This run uses the IHP SG13G2 PDK with a modified .lib file. The gates' delay, capacitance and power values were changed, so the results differ from those of the original IHP SG13G2. The other PDK files (.lef, .gds, wire RC) are unchanged.

$ cat src/rtl/ins_sched_if.sv
// Bundles the host control, instruction-RAM and execution-unit signals of ins_sched.
// The master modport is the scheduler; the slave modport is everything around it.
`ifndef INS_RAM_DATA_WIDTH
`define INS_RAM_DATA_WIDTH 512
`endif

interface ins_sched_if #(
    parameter int INS_WIDTH = `INS_RAM_DATA_WIDTH,
    parameter int INS_DEPTH = 1024
);
    localparam int AW = $clog2(INS_DEPTH);

    logic                 start;
    logic [AW-1:0]        start_addr;
    logic                 busy;
    logic                 done;
    logic                 err;
    logic [AW-1:0]        err_pc;
    logic [AW-1:0]        pc;
    logic                 ins_ram_en;
    logic [AW-1:0]        ins_ram_addr;
    logic [INS_WIDTH-1:0] ins_ram_dout;
    logic [INS_WIDTH-1:0] ins;
    logic                 conv_start;
    logic                 add_start;
    logic                 remap_start;
    logic                 conv_done;
    logic                 add_done;
    logic                 remap_done;
    logic [31:0]          n_exec;
    logic [31:0]          n_cycles;

    modport master (
        input  start, start_addr, ins_ram_dout, conv_done, add_done, remap_done,
        output busy, done, err, err_pc, pc, ins_ram_en, ins_ram_addr, ins,
               conv_start, add_start, remap_start, n_exec, n_cycles
    );

    modport slave (
        output start, start_addr, ins_ram_dout, conv_done, add_done, remap_done,
        input  busy, done, err, err_pc, pc, ins_ram_en, ins_ram_addr, ins,
               conv_start, add_start, remap_start, n_exec, n_cycles
    );
endinterface

$ cat src/rtl/ins_sched.sv
// Instruction fetch/dispatch controller: walks instruction RAM from a host start address,
// hands each instruction to one execution unit at a time, and stops on End or an illegal opcode.
`ifndef INS_RAM_DATA_WIDTH
`define INS_RAM_DATA_WIDTH 512
`endif

module ins_sched #(
    parameter int INS_WIDTH = `INS_RAM_DATA_WIDTH,
    parameter int INS_DEPTH = 1024
) (
    input logic         clk,
    input logic         rst,
    ins_sched_if.master bus
);
    localparam int AW = $clog2(INS_DEPTH);

    localparam logic [7:0]    OP_END   = 8'h00;
    localparam logic [7:0]    OP_CONV  = 8'h01;
    localparam logic [7:0]    OP_ADD   = 8'h02;
    localparam logic [7:0]    OP_REMAP = 8'h03;
    localparam logic [AW-1:0] PC_LAST  = AW'(INS_DEPTH - 1);
    localparam logic [AW-1:0] PC_ONE   = AW'(1);

    typedef enum logic [2:0] {
        IDLE,
        FETCH,
        WAIT,
        DECODE,
        EXEC,
        FIN
    } state_t;

    state_t               r_state;
    logic [AW-1:0]        r_pc;
    logic                 r_busy;
    logic                 r_done;
    logic                 r_err;
    logic [AW-1:0]        r_errPc;
    logic                 r_ramEn;
    logic [INS_WIDTH-1:0] r_ins;
    logic                 r_convStart;
    logic                 r_addStart;
    logic                 r_remapStart;
    logic [31:0]          r_nExec;
    logic [31:0]          r_nCycles;

    logic [7:0]           w_op;
    logic                 w_unitDone;
    logic                 w_dispatching;
    logic [AW-1:0]        w_pcNext;

    assign w_op          = r_ins[7:0];
    assign w_dispatching = r_convStart | r_addStart | r_remapStart;
    assign w_pcNext      = (r_pc == PC_LAST) ? '0 : r_pc + PC_ONE;

    // Only the unit selected by the held opcode may end the EXEC wait.
    always_comb begin
        w_unitDone = 1'b0;
        case (w_op)
            OP_CONV:  w_unitDone = bus.conv_done;
            OP_ADD:   w_unitDone = bus.add_done;
            OP_REMAP: w_unitDone = bus.remap_done;
            default:  w_unitDone = 1'b0;
        endcase
    end

    always_ff @(posedge clk or posedge rst) begin
        if (rst) begin
            r_state      <= IDLE;
            r_pc         <= '0;
            r_busy       <= 1'b0;
            r_done       <= 1'b0;
            r_err        <= 1'b0;
            r_errPc      <= '0;
            r_ramEn      <= 1'b0;
            r_ins        <= '0;
            r_convStart  <= 1'b0;
            r_addStart   <= 1'b0;
            r_remapStart <= 1'b0;
            r_nExec      <= '0;
            r_nCycles    <= '0;
        end else begin
            r_done       <= 1'b0;
            r_ramEn      <= 1'b0;
            r_convStart  <= 1'b0;
            r_addStart   <= 1'b0;
            r_remapStart <= 1'b0;
            if (r_state != IDLE && r_nCycles != '1) begin
                r_nCycles <= r_nCycles + 32'd1;
            end

            case (r_state)
                IDLE: begin
                    if (bus.start) begin
                        r_pc      <= bus.start_addr;
                        r_err     <= 1'b0;
                        r_errPc   <= '0;
                        r_nExec   <= '0;
                        r_nCycles <= '0;
                        r_busy    <= 1'b1;
                        r_ramEn   <= 1'b1;
                        r_state   <= FETCH;
                    end
                end
                FETCH: begin
                    r_state <= WAIT;
                end
                WAIT: begin
                    r_ins   <= bus.ins_ram_dout;
                    r_state <= DECODE;
                end
                DECODE: begin
                    case (w_op)
                        OP_END: begin
                            r_done  <= 1'b1;
                            r_state <= FIN;
                        end
                        OP_CONV: begin
                            r_convStart <= 1'b1;
                            r_nExec     <= r_nExec + 32'd1;
                            r_state     <= EXEC;
                        end
                        OP_ADD: begin
                            r_addStart <= 1'b1;
                            r_nExec    <= r_nExec + 32'd1;
                            r_state    <= EXEC;
                        end
                        OP_REMAP: begin
                            r_remapStart <= 1'b1;
                            r_nExec      <= r_nExec + 32'd1;
                            r_state      <= EXEC;
                        end
                        default: begin
                            r_err   <= 1'b1;
                            r_errPc <= r_pc;
                            r_done  <= 1'b1;
                            r_state <= FIN;
                        end
                    endcase
                end
                // A done arriving while our own start pulse is still high belongs to nobody we launched.
                EXEC: begin
                    if (w_unitDone && !w_dispatching) begin
                        r_pc    <= w_pcNext;
                        r_ramEn <= 1'b1;
                        r_state <= FETCH;
                    end
                end
                FIN: begin
                    r_busy  <= 1'b0;
                    r_state <= IDLE;
                end
                default: begin
                    r_busy  <= 1'b0;
                    r_state <= IDLE;
                end
            endcase
        end
    end

    assign bus.busy         = r_busy;
    assign bus.done         = r_done;
    assign bus.err          = r_err;
    assign bus.err_pc       = r_errPc;
    assign bus.pc           = r_pc;
    assign bus.ins_ram_en   = r_ramEn;
    assign bus.ins_ram_addr = r_pc;
    assign bus.ins          = r_ins;
    assign bus.conv_start   = r_convStart;
    assign bus.add_start    = r_addStart;
    assign bus.remap_start  = r_remapStart;
    assign bus.n_exec       = r_nExec;
    assign bus.n_cycles     = r_nCycles;
endmodule
$ cat src/flat_wrapper.sv
// flat-port wrapper written by rule: the top's interface ports become plain ports
module ins_sched_flat 
#(
    parameter int INS_WIDTH = `INS_RAM_DATA_WIDTH,
    parameter int INS_DEPTH = 1024
)
  (clk, rst, bus_start, bus_start_addr, bus_ins_ram_dout, bus_conv_done, bus_add_done, bus_remap_done, bus_busy, bus_done, bus_err, bus_err_pc, bus_pc, bus_ins_ram_en, bus_ins_ram_addr, bus_ins, bus_conv_start, bus_add_start, bus_remap_start, bus_n_exec, bus_n_cycles);
  ins_sched_if #(.INS_WIDTH(INS_WIDTH), .INS_DEPTH(INS_DEPTH)) bus_i ();
  input logic clk;
  input logic rst;
  input wire logic [$bits(bus_i.start)-1:0] bus_start;
  input wire logic [$bits(bus_i.start_addr)-1:0] bus_start_addr;
  input wire logic [$bits(bus_i.ins_ram_dout)-1:0] bus_ins_ram_dout;
  input wire logic [$bits(bus_i.conv_done)-1:0] bus_conv_done;
  input wire logic [$bits(bus_i.add_done)-1:0] bus_add_done;
  input wire logic [$bits(bus_i.remap_done)-1:0] bus_remap_done;
  output wire logic [$bits(bus_i.busy)-1:0] bus_busy;
  output wire logic [$bits(bus_i.done)-1:0] bus_done;
  output wire logic [$bits(bus_i.err)-1:0] bus_err;
  output wire logic [$bits(bus_i.err_pc)-1:0] bus_err_pc;
  output wire logic [$bits(bus_i.pc)-1:0] bus_pc;
  output wire logic [$bits(bus_i.ins_ram_en)-1:0] bus_ins_ram_en;
  output wire logic [$bits(bus_i.ins_ram_addr)-1:0] bus_ins_ram_addr;
  output wire logic [$bits(bus_i.ins)-1:0] bus_ins;
  output wire logic [$bits(bus_i.conv_start)-1:0] bus_conv_start;
  output wire logic [$bits(bus_i.add_start)-1:0] bus_add_start;
  output wire logic [$bits(bus_i.remap_start)-1:0] bus_remap_start;
  output wire logic [$bits(bus_i.n_exec)-1:0] bus_n_exec;
  output wire logic [$bits(bus_i.n_cycles)-1:0] bus_n_cycles;
  assign bus_i.start = bus_start;
  assign bus_i.start_addr = bus_start_addr;
  assign bus_i.ins_ram_dout = bus_ins_ram_dout;
  assign bus_i.conv_done = bus_conv_done;
  assign bus_i.add_done = bus_add_done;
  assign bus_i.remap_done = bus_remap_done;
  assign bus_busy = bus_i.busy;
  assign bus_done = bus_i.done;
  assign bus_err = bus_i.err;
  assign bus_err_pc = bus_i.err_pc;
  assign bus_pc = bus_i.pc;
  assign bus_ins_ram_en = bus_i.ins_ram_en;
  assign bus_ins_ram_addr = bus_i.ins_ram_addr;
  assign bus_ins = bus_i.ins;
  assign bus_conv_start = bus_i.conv_start;
  assign bus_add_start = bus_i.add_start;
  assign bus_remap_start = bus_i.remap_start;
  assign bus_n_exec = bus_i.n_exec;
  assign bus_n_cycles = bus_i.n_cycles;
  ins_sched #(.INS_WIDTH(INS_WIDTH), .INS_DEPTH(INS_DEPTH)) u_core (.clk(clk), .rst(rst), .bus(bus_i));
endmodule
$ cat config.mk
export PLATFORM = ihp-sg13g2
export DESIGN_NAME = ins_sched_flat
export DESIGN_NICKNAME = d
export VERILOG_FILES = /design/src/rtl/ins_sched_if.sv /design/src/rtl/ins_sched.sv /design/src/flat_wrapper.sv
export SDC_FILE = /design/constraint.sdc
export NUM_CORES = 1
export LEC_CHECK = 0
export BUFFER_PORTS_ARGS = -buffer_cell sg13g2_buf_2
export CAP_MARGIN = 20
export CORE_AREA = 20 20 368 371
export DETAILED_ROUTE_END_ITERATION = 8
export DIE_AREA = 0 0 388 391
export LIB_FILES = /design/modified/sg13g2_stdcell_typ_1p20V_25C.lib
export REMOVE_ABC_BUFFERS = 1
export SLEW_MARGIN = 20
export SYNTH_ARGS = -nofsm -noshare
export SYNTH_HDL_FRONTEND = slang
export SYNTH_SLANG_ARGS = --single-unit
$ cat constraint.sdc
create_clock -name clk -period 45.9 [get_ports clk]
set_input_delay 11.475 -clock clk [delete_from_list [all_inputs] [get_ports clk]]
set_output_delay 11.475 -clock clk [all_outputs]
set_load 0.05 [all_outputs]
$ cat ihp-sg13g2_excerpts/config.mk
# Some lines of ihp-sg13g2/config.mk
# The design's config.mk overrides what is set with ?=.
export DONT_USE_CELLS += \
sg13g2_lgcp_1 \
sg13g2_sighold \
sg13g2_slgcp_1 \
sg13g2_dfrbp_2
export CORE_MARGIN ?= 17.5
export PLACE_DENSITY ?= 0.65
export MIN_ROUTING_LAYER    ?= Metal2
export MAX_ROUTING_LAYER    ?= Metal5
$ cat ihp-sg13g2_excerpts/tech.lef
# Some lines of ihp-sg13g2/lef/sg13g2_tech.lef
LAYER Metal1
  TYPE ROUTING ;
  DIRECTION HORIZONTAL ;
  PITCH 0.42 ;
  WIDTH 0.16 ;
END Metal1
LAYER Metal2
  TYPE ROUTING ;
  DIRECTION VERTICAL ;
  PITCH 0.48 ;
  WIDTH 0.20 ;
END Metal2
LAYER Metal3
  TYPE ROUTING ;
  DIRECTION HORIZONTAL ;
  PITCH 0.42 ;
  WIDTH 0.20 ;
END Metal3
LAYER Metal4
  TYPE ROUTING ;
  DIRECTION VERTICAL ;
  PITCH 0.48 ;
  WIDTH 0.20 ;
END Metal4
LAYER Metal5
  TYPE ROUTING ;
  DIRECTION HORIZONTAL ;
  PITCH 0.42 ;
  WIDTH 0.20 ;
END Metal5
# Some lines of ihp-sg13g2/lef/sg13g2_stdcell.lef
SITE CoreSite
  CLASS CORE ;
  SIZE 0.48 BY 3.78 ;
END CoreSite
$ cat ihp-sg13g2_excerpts/setRC.tcl
# Some lines of ihp-sg13g2/setRC.tcl
# kohm/um and pF/um, for estimates until the routed wires are extracted.
set_layer_rc -layer Metal2 -resistance 2.53519E-03 -capacitance 1.69121E-04
set_layer_rc -layer Metal3 -resistance 1.54329E-03 -capacitance 1.82832E-04
set_layer_rc -layer Metal4 -resistance 6.31424E-04 -capacitance 1.66454E-04
set_layer_rc -layer Metal5 -resistance 6.84051E-04 -capacitance 8.57431E-05
set_wire_rc -signal -resistance 2.07259E-03 -capacitance 1.73072E-04
set_wire_rc -clock -resistance 2.48603E-03 -capacitance 1.44812E-04
$ cat ihp-sg13g2_excerpts/modified/cells.lib
/* modified .lib: these are not the original PDK's values */
/* An excerpt, not the whole library; the values are the modified ones that the flow read. Cells:
   for some kinds of gate, the type with the most total area after synthesis. It also covers part of
   the worst setup path after synthesis. Delay tables are given for some arcs of that path, cut to
   the rows and columns near its slews and loads. Where several tables fit an arc's edges, the
   slowest sets its delay; tables that set no delay on this path are left out. The other tables are
   samples, cut to their first index points. Other cells, attributes and tables are omitted. */
/* /design/modified/sg13g2_stdcell_typ_1p20V_25C.lib (modified) */
library (sg13g2_stdcell_typ_1p20V_25C) {
  delay_model : table_lookup;
  capacitive_load_unit (1,pf);
  leakage_power_unit : "1pW";
  time_unit : "1ns";
  voltage_unit : "1V";
  input_threshold_pct_fall : 50;
  input_threshold_pct_rise : 50;
  nom_voltage : 1.2;
  output_threshold_pct_fall : 50;
  output_threshold_pct_rise : 50;
  slew_lower_threshold_pct_fall : 20;
  slew_lower_threshold_pct_rise : 20;
  slew_upper_threshold_pct_fall : 80;
  slew_upper_threshold_pct_rise : 80;
  power_lut_template (POWER_7x7ds1) {
    variable_1 : input_transition_time;
    variable_2 : total_output_net_capacitance;
  }
  lu_table_template (TIMING_DELAY_7x7ds1) {
    variable_1 : input_net_transition;
    variable_2 : total_output_net_capacitance;
  }
  power_lut_template (passive_POWER_7x1ds1) {
    variable_1 : input_transition_time;
  }
  cell (sg13g2_a21oi_1) {
    area : 9.072;
    cell_leakage_power : 65.2519;
    pin (Y) {
      direction : "output";
      function : "!((A1*A2)+B1)";
    }
    pin (A1) {
      direction : "input";
      capacitance : 0.00280295;
      rise_capacitance : 0.00277691;
      fall_capacitance : 0.00282899;
    }
    pin (A2) {
      direction : "input";
      capacitance : 0.00283603;
      rise_capacitance : 0.00287911;
      fall_capacitance : 0.00279294;
    }
    pin (B1) {
      direction : "input";
      capacitance : 0.00267681;
      rise_capacitance : 0.00274238;
      fall_capacitance : 0.00261124;
    }
  }
  cell (sg13g2_a22oi_1) {
    area : 10.8486;
    pin (Y) {
      direction : "output";
      function : "!((A1*A2)+(B1*B2))";
      timing () {
        related_pin : "A2";
        timing_sense : negative_unate;
        timing_type : combinational;
        when : "(A1 * B1)";
        cell_fall (TIMING_DELAY_7x7ds1) {
          index_1 ("0.0186, 0.0966");
          index_2 ("0.001, 0.0234");
          values ( \
            "0.0469308, 0.139051", \
            "0.076214, 0.175263" \
          );
        }
      }
    }
    pin (A1) {
      direction : "input";
      capacitance : 0.00288636;
      rise_capacitance : 0.00286493;
      fall_capacitance : 0.00290778;
    }
    pin (A2) {
      direction : "input";
      capacitance : 0.00287899;
      rise_capacitance : 0.00292677;
      fall_capacitance : 0.00283123;
    }
    pin (B1) {
      direction : "input";
      capacitance : 0.00282522;
      rise_capacitance : 0.0029528;
      fall_capacitance : 0.00269765;
    }
    pin (B2) {
      direction : "input";
      capacitance : 0.00280431;
      rise_capacitance : 0.00286327;
      fall_capacitance : 0.00274536;
    }
  }
  cell (sg13g2_and2_1) {
    area : 9.072;
    cell_leakage_power : 85.3182;
    pin (X) {
      direction : "output";
      function : "(A*B)";
      timing () {
        related_pin : "A";
        timing_sense : positive_unate;
        timing_type : combinational;
        cell_rise (TIMING_DELAY_7x7ds1) {
          index_1 ("0.0186, 0.0966");
          index_2 ("0.001, 0.0234");
          values ( \
            "0.0603307, 0.122925", \
            "0.0896234, 0.153103" \
          );
        }
      }
    }
    pin (A) {
      direction : "input";
      capacitance : 0.00223745;
      rise_capacitance : 0.00223905;
      fall_capacitance : 0.00223585;
    }
    pin (B) {
      direction : "input";
      capacitance : 0.00223179;
      rise_capacitance : 0.00227876;
      fall_capacitance : 0.00218481;
    }
  }
  cell (sg13g2_buf_1) {
    area : 7.2576;
    cell_leakage_power : 70.6029;
    pin (X) {
      direction : "output";
      function : "A";
      internal_power () {
        related_pin : "A";
        rise_power (POWER_7x7ds1) {
          index_1 ("0.0186, 0.0966, 0.174");
          index_2 ("0.001, 0.0234, 0.039");
          values ( \
            "0.00794304, 0.00851294, 0.00849831", \
            "0.00756584, 0.00803296, 0.00813971", \
            "0.00761865, 0.00796132, 0.0079733" \
          );
        }
      }
    }
    pin (A) {
      direction : "input";
      capacitance : 0.00294241;
      rise_capacitance : 0.00298055;
      fall_capacitance : 0.00290427;
    }
  }
  cell (sg13g2_buf_2) {
    area : 9.072;
    pin (X) {
      direction : "output";
      function : "A";
      timing () {
        related_pin : "A";
        timing_sense : positive_unate;
        timing_type : combinational;
        cell_rise (TIMING_DELAY_7x7ds1) {
          index_1 ("0.0966, 0.174");
          index_2 ("0.001, 0.0468");
          values ( \
            "0.0682611, 0.120248", \
            "0.0859451, 0.139013" \
          );
        }
      }
    }
    pin (A) {
      direction : "input";
      capacitance : 0.00340504;
      rise_capacitance : 0.0034619;
      fall_capacitance : 0.00334818;
    }
  }
  cell (sg13g2_dfrbpq_1) {
    area : 48.9888;
    cell_leakage_power : 515.621;
    pin (Q) {
      direction : "output";
      function : "IQ";
      timing () {
        related_pin : "CLK";
        timing_sense : non_unate;
        timing_type : rising_edge;
        cell_rise (TIMING_DELAY_7x7ds1) {
          index_1 ("0.0186, 0.0966");
          index_2 ("0.001, 0.0234");
          values ( \
            "0.176633, 0.250358", \
            "0.219088, 0.293463" \
          );
        }
      }
    }
    pin (CLK) {
      direction : "input";
      capacitance : 0.00379446;
      rise_capacitance : 0.00406801;
      fall_capacitance : 0.00347532;
      internal_power () {
        rise_power (passive_POWER_7x1ds1) {
          index_1 ("0.0186, 0.0966, 0.174");
          values ( \
            "0.0106049, 0.0102341, 0.0102594" \
          );
        }
      }
    }
    pin (D) {
      direction : "input";
      capacitance : 0.00194488;
      rise_capacitance : 0.00193106;
      fall_capacitance : 0.00195872;
    }
    pin (RESET_B) {
      direction : "input";
      capacitance : 0.00696872;
      rise_capacitance : 0.00698233;
      fall_capacitance : 0.00695738;
    }
    ff (IQ,IQN) {
      clear : "RESET_B'";
      clocked_on : "CLK";
      next_state : "D";
    }
  }
  cell (sg13g2_inv_1) {
    area : 5.4432;
    cell_leakage_power : 43.4722;
    pin (Y) {
      direction : "output";
      function : "!(A)";
      timing () {
        related_pin : "A";
        timing_sense : negative_unate;
        timing_type : combinational;
        cell_rise (TIMING_DELAY_7x7ds1) {
          index_1 ("0.0186, 0.0966");
          index_2 ("0.001, 0.0234, 0.039");
          values ( \
            "0.0170687, 0.0704644, 0.106354", \
            "0.0330617, 0.105725, 0.143044" \
          );
        }
      }
    }
    pin (A) {
      direction : "input";
      capacitance : 0.00332624;
      rise_capacitance : 0.00338627;
      fall_capacitance : 0.00326622;
    }
  }
  cell (sg13g2_mux2_1) {
    area : 18.144;
    cell_leakage_power : 184.754;
    pin (X) {
      direction : "output";
      function : "(!S*A0)+(S*A1)";
      timing () {
        related_pin : "A0";
        timing_sense : positive_unate;
        timing_type : combinational;
        cell_rise (TIMING_DELAY_7x7ds1) {
          index_1 ("0.0186, 0.0966");
          index_2 ("0.001, 0.0234");
          values ( \
            "0.0629876, 0.119291", \
            "0.0913016, 0.14787" \
          );
        }
      }
      internal_power () {
        related_pin : "S";
        rise_power (POWER_7x7ds1) {
          index_1 ("0.0186, 0.0966");
          index_2 ("0.001, 0.0234");
          values ( \
            "0.012889, 0.0134295", \
            "0.0127593, 0.0132724" \
          );
        }
      }
    }
    pin (A0) {
      direction : "input";
      capacitance : 0.00286397;
      rise_capacitance : 0.0029077;
      fall_capacitance : 0.00282022;
    }
    pin (A1) {
      direction : "input";
      capacitance : 0.00297115;
      rise_capacitance : 0.00301471;
      fall_capacitance : 0.00292759;
    }
    pin (S) {
      direction : "input";
      capacitance : 0.00520182;
      rise_capacitance : 0.00524949;
      fall_capacitance : 0.00515415;
    }
  }
  cell (sg13g2_nand2_1) {
    area : 7.2576;
    cell_leakage_power : 47.9349;
    pin (Y) {
      direction : "output";
      function : "!(A*B)";
      timing () {
        related_pin : "A";
        timing_sense : negative_unate;
        timing_type : combinational;
        cell_rise (TIMING_DELAY_7x7ds1) {
          index_1 ("0.0186, 0.0966, 0.174");
          index_2 ("0.001, 0.0234");
          values ( \
            "0.0308965, 0.11813", \
            "0.0594396, 0.176138", \
            "0.0736838, 0.222099" \
          );
        }
      }
    }
    pin (A) {
      direction : "input";
      capacitance : 0.00320338;
      rise_capacitance : 0.00324968;
      fall_capacitance : 0.00315708;
    }
    pin (B) {
      direction : "input";
      capacitance : 0.00330571;
      rise_capacitance : 0.00343659;
      fall_capacitance : 0.00317482;
    }
  }
  cell (sg13g2_nor2_1) {
    area : 7.2576;
    cell_leakage_power : 55.5587;
    pin (Y) {
      direction : "output";
      function : "!(A+B)";
    }
    pin (A) {
      direction : "input";
      capacitance : 0.00322312;
      rise_capacitance : 0.00319291;
      fall_capacitance : 0.00325333;
    }
    pin (B) {
      direction : "input";
      capacitance : 0.0030942;
      rise_capacitance : 0.00317234;
      fall_capacitance : 0.00301606;
    }
  }
  cell (sg13g2_nor3_1) {
    area : 9.072;
    pin (Y) {
      direction : "output";
      function : "!(A+B+C)";
      timing () {
        related_pin : "C";
        timing_sense : negative_unate;
        timing_type : combinational;
        cell_fall (TIMING_DELAY_7x7ds1) {
          index_1 ("0.0186, 0.0966, 0.174");
          index_2 ("0.001, 0.0234");
          values ( \
            "0.0264892, 0.0813708", \
            "0.05264, 0.132582", \
            "0.0663894, 0.170704" \
          );
        }
      }
    }
    pin (A) {
      direction : "input";
      capacitance : 0.00319164;
      rise_capacitance : 0.00314834;
      fall_capacitance : 0.00323493;
    }
    pin (B) {
      direction : "input";
      capacitance : 0.0032036;
      rise_capacitance : 0.00319341;
      fall_capacitance : 0.00321379;
    }
    pin (C) {
      direction : "input";
      capacitance : 0.00307269;
      rise_capacitance : 0.00315475;
      fall_capacitance : 0.00299062;
    }
  }
  cell (sg13g2_nor4_1) {
    area : 10.8864;
    pin (Y) {
      direction : "output";
      function : "!(A+B+C+D)";
      timing () {
        related_pin : "A";
        timing_sense : negative_unate;
        timing_type : combinational;
        cell_rise (TIMING_DELAY_7x7ds1) {
          index_1 ("0.0186, 0.0966");
          index_2 ("0.001, 0.0234");
          values ( \
            "0.128616, 0.424688", \
            "0.156689, 0.453627" \
          );
        }
      }
    }
    pin (A) {
      direction : "input";
      capacitance : 0.00316595;
      rise_capacitance : 0.00312954;
      fall_capacitance : 0.00320236;
    }
    pin (B) {
      direction : "input";
      capacitance : 0.00318318;
      rise_capacitance : 0.0031735;
      fall_capacitance : 0.00319285;
    }
    pin (C) {
      direction : "input";
      capacitance : 0.00315067;
      rise_capacitance : 0.00316534;
      fall_capacitance : 0.00313599;
    }
    pin (D) {
      direction : "input";
      capacitance : 0.00300255;
      rise_capacitance : 0.00309993;
      fall_capacitance : 0.00290517;
    }
  }
  cell (sg13g2_nor4_2) {
    area : 21.7728;
    pin (Y) {
      direction : "output";
      function : "!(A+B+C+D)";
      timing () {
        related_pin : "B";
        timing_sense : negative_unate;
        timing_type : combinational;
        cell_rise (TIMING_DELAY_7x7ds1) {
          index_1 ("0.0186, 0.0966");
          index_2 ("0.001, 0.0468");
          values ( \
            "0.118106, 0.423142", \
            "0.146267, 0.452778" \
          );
        }
      }
    }
    pin (A) {
      direction : "input";
      capacitance : 0.00610441;
      rise_capacitance : 0.00603389;
      fall_capacitance : 0.00617492;
    }
    pin (B) {
      direction : "input";
      capacitance : 0.00606019;
      rise_capacitance : 0.0060418;
      fall_capacitance : 0.00607857;
    }
    pin (C) {
      direction : "input";
      capacitance : 0.00601238;
      rise_capacitance : 0.00604216;
      fall_capacitance : 0.00598261;
    }
    pin (D) {
      direction : "input";
      capacitance : 0.00586601;
      rise_capacitance : 0.0060618;
      fall_capacitance : 0.00567022;
    }
  }
  cell (sg13g2_o21ai_1) {
    area : 9.072;
    cell_leakage_power : 135.505;
    pin (Y) {
      direction : "output";
      function : "!((A1+A2)*B1)";
      timing () {
        related_pin : "A1";
        timing_sense : negative_unate;
        timing_type : combinational;
        cell_rise (TIMING_DELAY_7x7ds1) {
          index_1 ("0.0186, 0.0966");
          index_2 ("0.001, 0.0234");
          values ( \
            "0.0828835, 0.277297", \
            "0.118232, 0.31748" \
          );
        }
      }
    }
    pin (A1) {
      direction : "input";
      capacitance : 0.00343898;
      rise_capacitance : 0.00353346;
      fall_capacitance : 0.0033445;
    }
    pin (A2) {
      direction : "input";
      capacitance : 0.00340741;
      rise_capacitance : 0.00359809;
      fall_capacitance : 0.00321673;
    }
    pin (B1) {
      direction : "input";
      capacitance : 0.00327382;
      rise_capacitance : 0.00336561;
      fall_capacitance : 0.00318203;
    }
  }
  cell (sg13g2_or3_1) {
    area : 12.7008;
    cell_leakage_power : 64.6192;
    pin (X) {
      direction : "output";
      function : "(A+B+C)";
      timing () {
        related_pin : "A";
        timing_sense : positive_unate;
        timing_type : combinational;
        cell_rise (TIMING_DELAY_7x7ds1) {
          index_1 ("0.0186, 0.0966");
          index_2 ("0.001, 0.0234, 0.039");
          values ( \
            "0.0716576, 0.146739, 0.195257", \
            "0.117041, 0.192559, 0.241033" \
          );
        }
      }
    }
    pin (A) {
      direction : "input";
      capacitance : 0.00298336;
      rise_capacitance : 0.00299553;
      fall_capacitance : 0.00297121;
    }
    pin (B) {
      direction : "input";
      capacitance : 0.00290677;
      rise_capacitance : 0.00294904;
      fall_capacitance : 0.00286451;
    }
    pin (C) {
      direction : "input";
      capacitance : 0.00276354;
      rise_capacitance : 0.0028743;
      fall_capacitance : 0.0026528;
    }
  }
  cell (sg13g2_xor2_1) {
    area : 14.5152;
    cell_leakage_power : 144.157;
    pin (X) {
      direction : "output";
      function : "(A^B)";
      timing () {
        related_pin : "A";
        timing_sense : non_unate;
        timing_type : combinational;
        cell_rise (TIMING_DELAY_7x7ds1) {
          index_1 ("0.0186, 0.0966, 0.174");
          index_2 ("0.001, 0.0234");
          values ( \
            "0.046981, 0.152534", \
            "0.0698717, 0.179014", \
            "0.08388, 0.201304" \
          );
        }
      }
    }
    pin (A) {
      direction : "input";
      capacitance : 0.00718159;
      rise_capacitance : 0.00726706;
      fall_capacitance : 0.0070961;
    }
    pin (B) {
      direction : "input";
      capacitance : 0.00641951;
      rise_capacitance : 0.00652096;
      fall_capacitance : 0.00631806;
    }
  }
}
Results with the modified .lib:
* Use of the excerpt's cells after synthesis
** Cells by type
- dfrbpq_1 :: count 606, area of all instances 29687.2 um^2
- mux2_1 :: count 526, area of all instances 9543.7 um^2
- buf_1 :: count 121, area of all instances 878.2 um^2
- o21ai_1 :: count 56, area of all instances 508.0 um^2
- nand2_1 :: count 66, area of all instances 479.0 um^2
- nor2_1 :: count 57, area of all instances 413.7 um^2
- and2_1 :: count 30, area of all instances 272.2 um^2
- or3_1 :: count 17, area of all instances 215.9 um^2
- a21oi_1 :: count 21, area of all instances 190.5 um^2
- buf_2 :: count 21, area of all instances 190.5 um^2
- nor3_1 :: count 20, area of all instances 181.4 um^2
- inv_1 :: count 23, area of all instances 125.2 um^2
- xor2_1 :: count 8, area of all instances 116.1 um^2
- nor4_2 :: count 5, area of all instances 108.9 um^2
- a22oi_1 :: count 8, area of all instances 86.8 um^2
- nor4_1 :: count 5, area of all instances 54.4 um^2
- other types (20) :: count 132, area of all instances 1596.7 um^2
- all cells :: count 1722, area of all instances 44648.5 um^2

* Worst setup path after synthesis, arc by arc
OpenSTA, ideal clock, no wires.
** Launch
- Kind :: input-to-reg
- Arrival at the input port :: 11.4750 ns
** Arc by arc
- mux2_1 :: arc A0 -> X, edges rise -> rise, input slew 0.0000 ns, fanout 1, load capacitance 0.0029 pF, cell delay 0.0611 ns, arrival at the output 11.5361 ns
- a22oi_1 :: arc A2 -> Y, edges rise -> fall, input slew 0.0250 ns, fanout 2, load capacitance 0.0093 pF, cell delay 0.0836 ns, arrival at the output 11.6197 ns
- nor4_2 :: arc B -> Y, edges fall -> rise, input slew 0.0819 ns, fanout 2, load capacitance 0.0066 pF, cell delay 0.1786 ns, arrival at the output 11.7983 ns
- buf_2 :: arc A -> X, edges rise -> rise, input slew 0.1377 ns, fanout 10, load capacitance 0.0307 pF, cell delay 0.1117 ns, arrival at the output 11.9100 ns
- nor3_1 :: arc C -> Y, edges rise -> fall, input slew 0.0550 ns, fanout 1, load capacitance 0.0032 pF, cell delay 0.0453 ns, arrival at the output 11.9553 ns
- nor4_1 :: arc A -> Y, edges fall -> rise, input slew 0.0381 ns, fanout 1, load capacitance 0.0019 pF, cell delay 0.1480 ns, arrival at the output 12.1033 ns
** End of the path
- Arrival :: 12.1033 ns
- Data required time :: 45.7361 ns
- Setup slack :: 33.6328 ns

Results with the modified .lib:
==> metrics.md <==
| Metric | Value |
|---|---|
| Setup bufs post-CTS | `0` |
| Metal3 GRT Util | `19.02%` |
| Initial Util | `36.94%` |
| Worst R2R Path Depth | `11` |
| Routed wl Metal3 | `64190 um` |
| Commonest non-fill, non-tap cell in the layout | `buf_2` |
| Failing checks | `max-fanout violations` |
| Gr busiest metal | `Metal2` |
| PwrDens | `47.95 nW/um2` |
| Avg WL per Cell | `45.72 um` |
| Vias in the first global route | `20251` |
| Place WS | `32220 ps` |
| Root Driver | `buf_16` |
| DR vias/cell | `6.146` |
| Clock transition at path regs | `20 ps` |
| Share of layout cells above drive strength 1 | `41.32%` |
| Post-Synthesis Mean Instance Area | `25.93 um2` |
| DRC Markers | `0` |
| Largest net degree at the start of global routing | `17` |
| Final min period | `13340 ps` |
| Number of diodes | `0` |
| Initial antenna violation count | `0` |
| DRT iter0 DRCs | `1066` |
| Final GP Congestion | `0.6664` |
| Final WS setup | `32560 ps` |
| Crit path to | `u_core.bus.ins[351]` |
| Total gr overflow | `0` |
| Flops & latches, synth | `606` |
| Routed WL | `138200 um` |
| CTS Hold Bufs | `0` |
| TAP cells | `0` |
| Setup Crit Path Kind | `input pin to async pin` |
| Flop2flop setup slack | `43490 ps` |
| Status | `finished with violations` |
| Full die area | `151700 um2` |
| Post-synthesis sequential area ratio | `66.49%` |
| Chip Height | `391 um` |
| CTS tree | `done` |
| Clock buffer depth | `3` |
| # fillers | `6513` |
| Final net count | `3548` |
| Final Hold Fails | `0` |
| Die span in x | `388 um` |
| Top Ports | `1141` |
| Worst Max-Slew Pin Slew | `462.2 ps` |
| Metal4 wire length | `2253 um` |
| Fmax | `74.95 MHz` |
| Netlist cell types | `36` |
| Final setup vio count | `0` |
| Skew final | `38.68 ps` |
| RR Endpoint | `u_core.bus.ins[351]` |
| Worst skew pair latency | `280 ps` |
| Setup crit start kind | `input pin` |
| P_leak | `2857 nW` |
| YS warnings | `1` |
| Metal2 Track Usage GR | `26.64%` |
| Cells after synthesis | `1722` |
| Worst EP required | `45960 ps` |
| Final ANT Viol Nets | `0` |
| Most frequent cells in the layout | `buf_2 (1140), dfrbpq_1 (606), mux2_1 (526)` |
| Reg-to-reg startpoint | `u_core.r_state[1]` |
| Vias | `18579` |
| Crit-path max FO | `8` |
| Min-delay worst type | `register to register` |
| H-Tree Depth | `4` |
| Setup crit start | `rst` |
| Drt first pass iters | `4` |
| Synth-to-Final Area Change | `33.80%` |
| Core area | `120900 um2` |
| CP Capture Type | `async pin` |
| Rows | `92` |
| Post-Syn Area | `44650 um2` |
| Final worst-path cycle share | `29.07%` |
| Global-route wire length before repair | `186900 um` |
| Post-CTS sizing | `0` |
| Total track usage | `11.30%` |
| Max Cap Viol | `0` |
| Total CTS buffers | `93` |
| Clock tree sinks | `606` |
| Global routing usage on Metal4 | `0.1723%` |
| Setup_tns | `0 ps` |
| Metal2 Routed Length | `71710 um` |
| Peak VDD IR | `657.5 uV` |
| Max-fanout violation count | `1` |
| Crit path DAT | `13400 ps` |
| Slew HR | `81.57%` |
| DP Wirelength | `118400 um` |
| RSZ-0062 raised after global routing | `no` |
| Pins over their slew limit | `0` |
| # port buffers | `1140` |
[report_power, final]
part           switching (W)  internal (W)
combinational       0.000639      0.000478
sequential          0.000111       0.00101
clock               0.000195      0.000428
[synthesized netlist by cell type]
cell type	number	area share, %
or3_1	17	0.48
buf_16	1	0.10
buf_4	3	0.098
inv_1	23	0.28
nand2b_1	5	0.10
buf_1	121	2.0
nor4_2	5	0.24
nand2_1	66	1.1
nor3_2	2	0.073
and2_1	30	0.61
and4_1	16	0.52
inv_2	1	0.016
o21ai_1	56	1.1
nand4_1	25	0.61
nor4_1	5	0.12
nand3_1	29	0.59
or3_2	1	0.033
nor3_1	20	0.41
or2_1	4	0.081
buf_2	21	0.43
dfrbpq_1	606	66
a21o_1	9	0.26
a221oi_1	5	0.16
and3_1	8	0.23
or2_2	1	0.024
or4_1	8	0.26
nor2_1	57	0.93
xor2_1	8	0.26
nor2_2	1	0.024
mux2_1	526	21
buf_8	1	0.053
nor2b_1	3	0.061
a22oi_1	8	0.19
xnor2_1	7	0.23
a21oi_1	21	0.43
nand3b_1	2	0.057
[area by class of cell]
cell class	instances	area (um2)	share of cell area (%)
Timing Repair Buffer	1350	11870	19.86
Clock buffer	97	4400	7.365
Inverter	24	132.5	0.2217
Clock inverter	1	7.258	0.01215
Multi-Input combinational cell	945	13650	22.85
Sequential cell	606	29690	49.69
[worst max-delay path, cell delays in order]
cell	delay [ps]
buf_2	40
inv_1	80
buf_1	170
buf_1	200
buf_1	220
buf_1	170
buf_1	190
buf_1	210
buf_1	190
buf_1	200
buf_1	220
[flip-flops by register name, indices dropped and copies added (netlist names)]
signal                   cells
u_core.bus.err               1
u_core.bus.ins_ram_addr     10
u_core.bus.ins             512
u_core.bus.n_cycles         32
u_core.bus.err_pc           10
u_core.bus.remap_start       1
u_core.bus.busy              1
u_core.r_state               3
u_core.bus.conv_start        1
u_core.bus.ins_ram_en        1
u_core.bus.add_start         1
u_core.bus.done              1
u_core.bus.n_exec           32
[routing by layer]
metal   up-vias  share of wire [%]
Metal5        -              0.038
Metal4        6                1.6
Metal2     9145                 52
Metal3      305                 46
Metal1     9123                  -
[through the flow]
stage          instance area, um2  hold slack, ps  cells  utilization, %  power [W]
2_1_floorplan               43470           369.9   1575               -   0.003607
3_3_place_gp                55330           319.1   2925           45.79   0.002234
3_5_place_dp                55330           319.0   2925           45.79   0.002242
4_1_cts                     59740           326.5   3023           49.43   0.002866
5_1_grt                     59740           333.9   3023           49.43   0.002942
6_report                    59740           323.2   3023           49.43   0.002864
[cells by family (layout without fill, tap and decap cells)]
kind of cell    Yosys count  in the layout  share of synthesized area, %
compound gates           99             99                         2.177
mux                     526            526                         21.38
xor+xnor                 15             15                        0.4876
flops                   606            606                         66.49
buf+inv                 171           1472                         2.942
simple gates            305            305                         6.526
[worst min-delay path by stage]
stage	from	end	slack, ps	depth (start not counted)
after detailed placement	u_core.bus.ins[66]	u_core.bus.ins[66]	320	1
after global routing	u_core.bus.ins[343]	u_core.bus.ins[343]	330	1
after global placement	u_core.bus.ins[101]	u_core.bus.ins[101]	320	1
after floorplan	u_core.r_state[0]	u_core.r_state[1]	370	2
after CTS	u_core.bus.ins[311]	u_core.bus.ins[311]	330	1
final	u_core.bus.ins[391]	u_core.bus.ins[391]	320	1
Note: power is estimated with default switching activity, not from simulation.
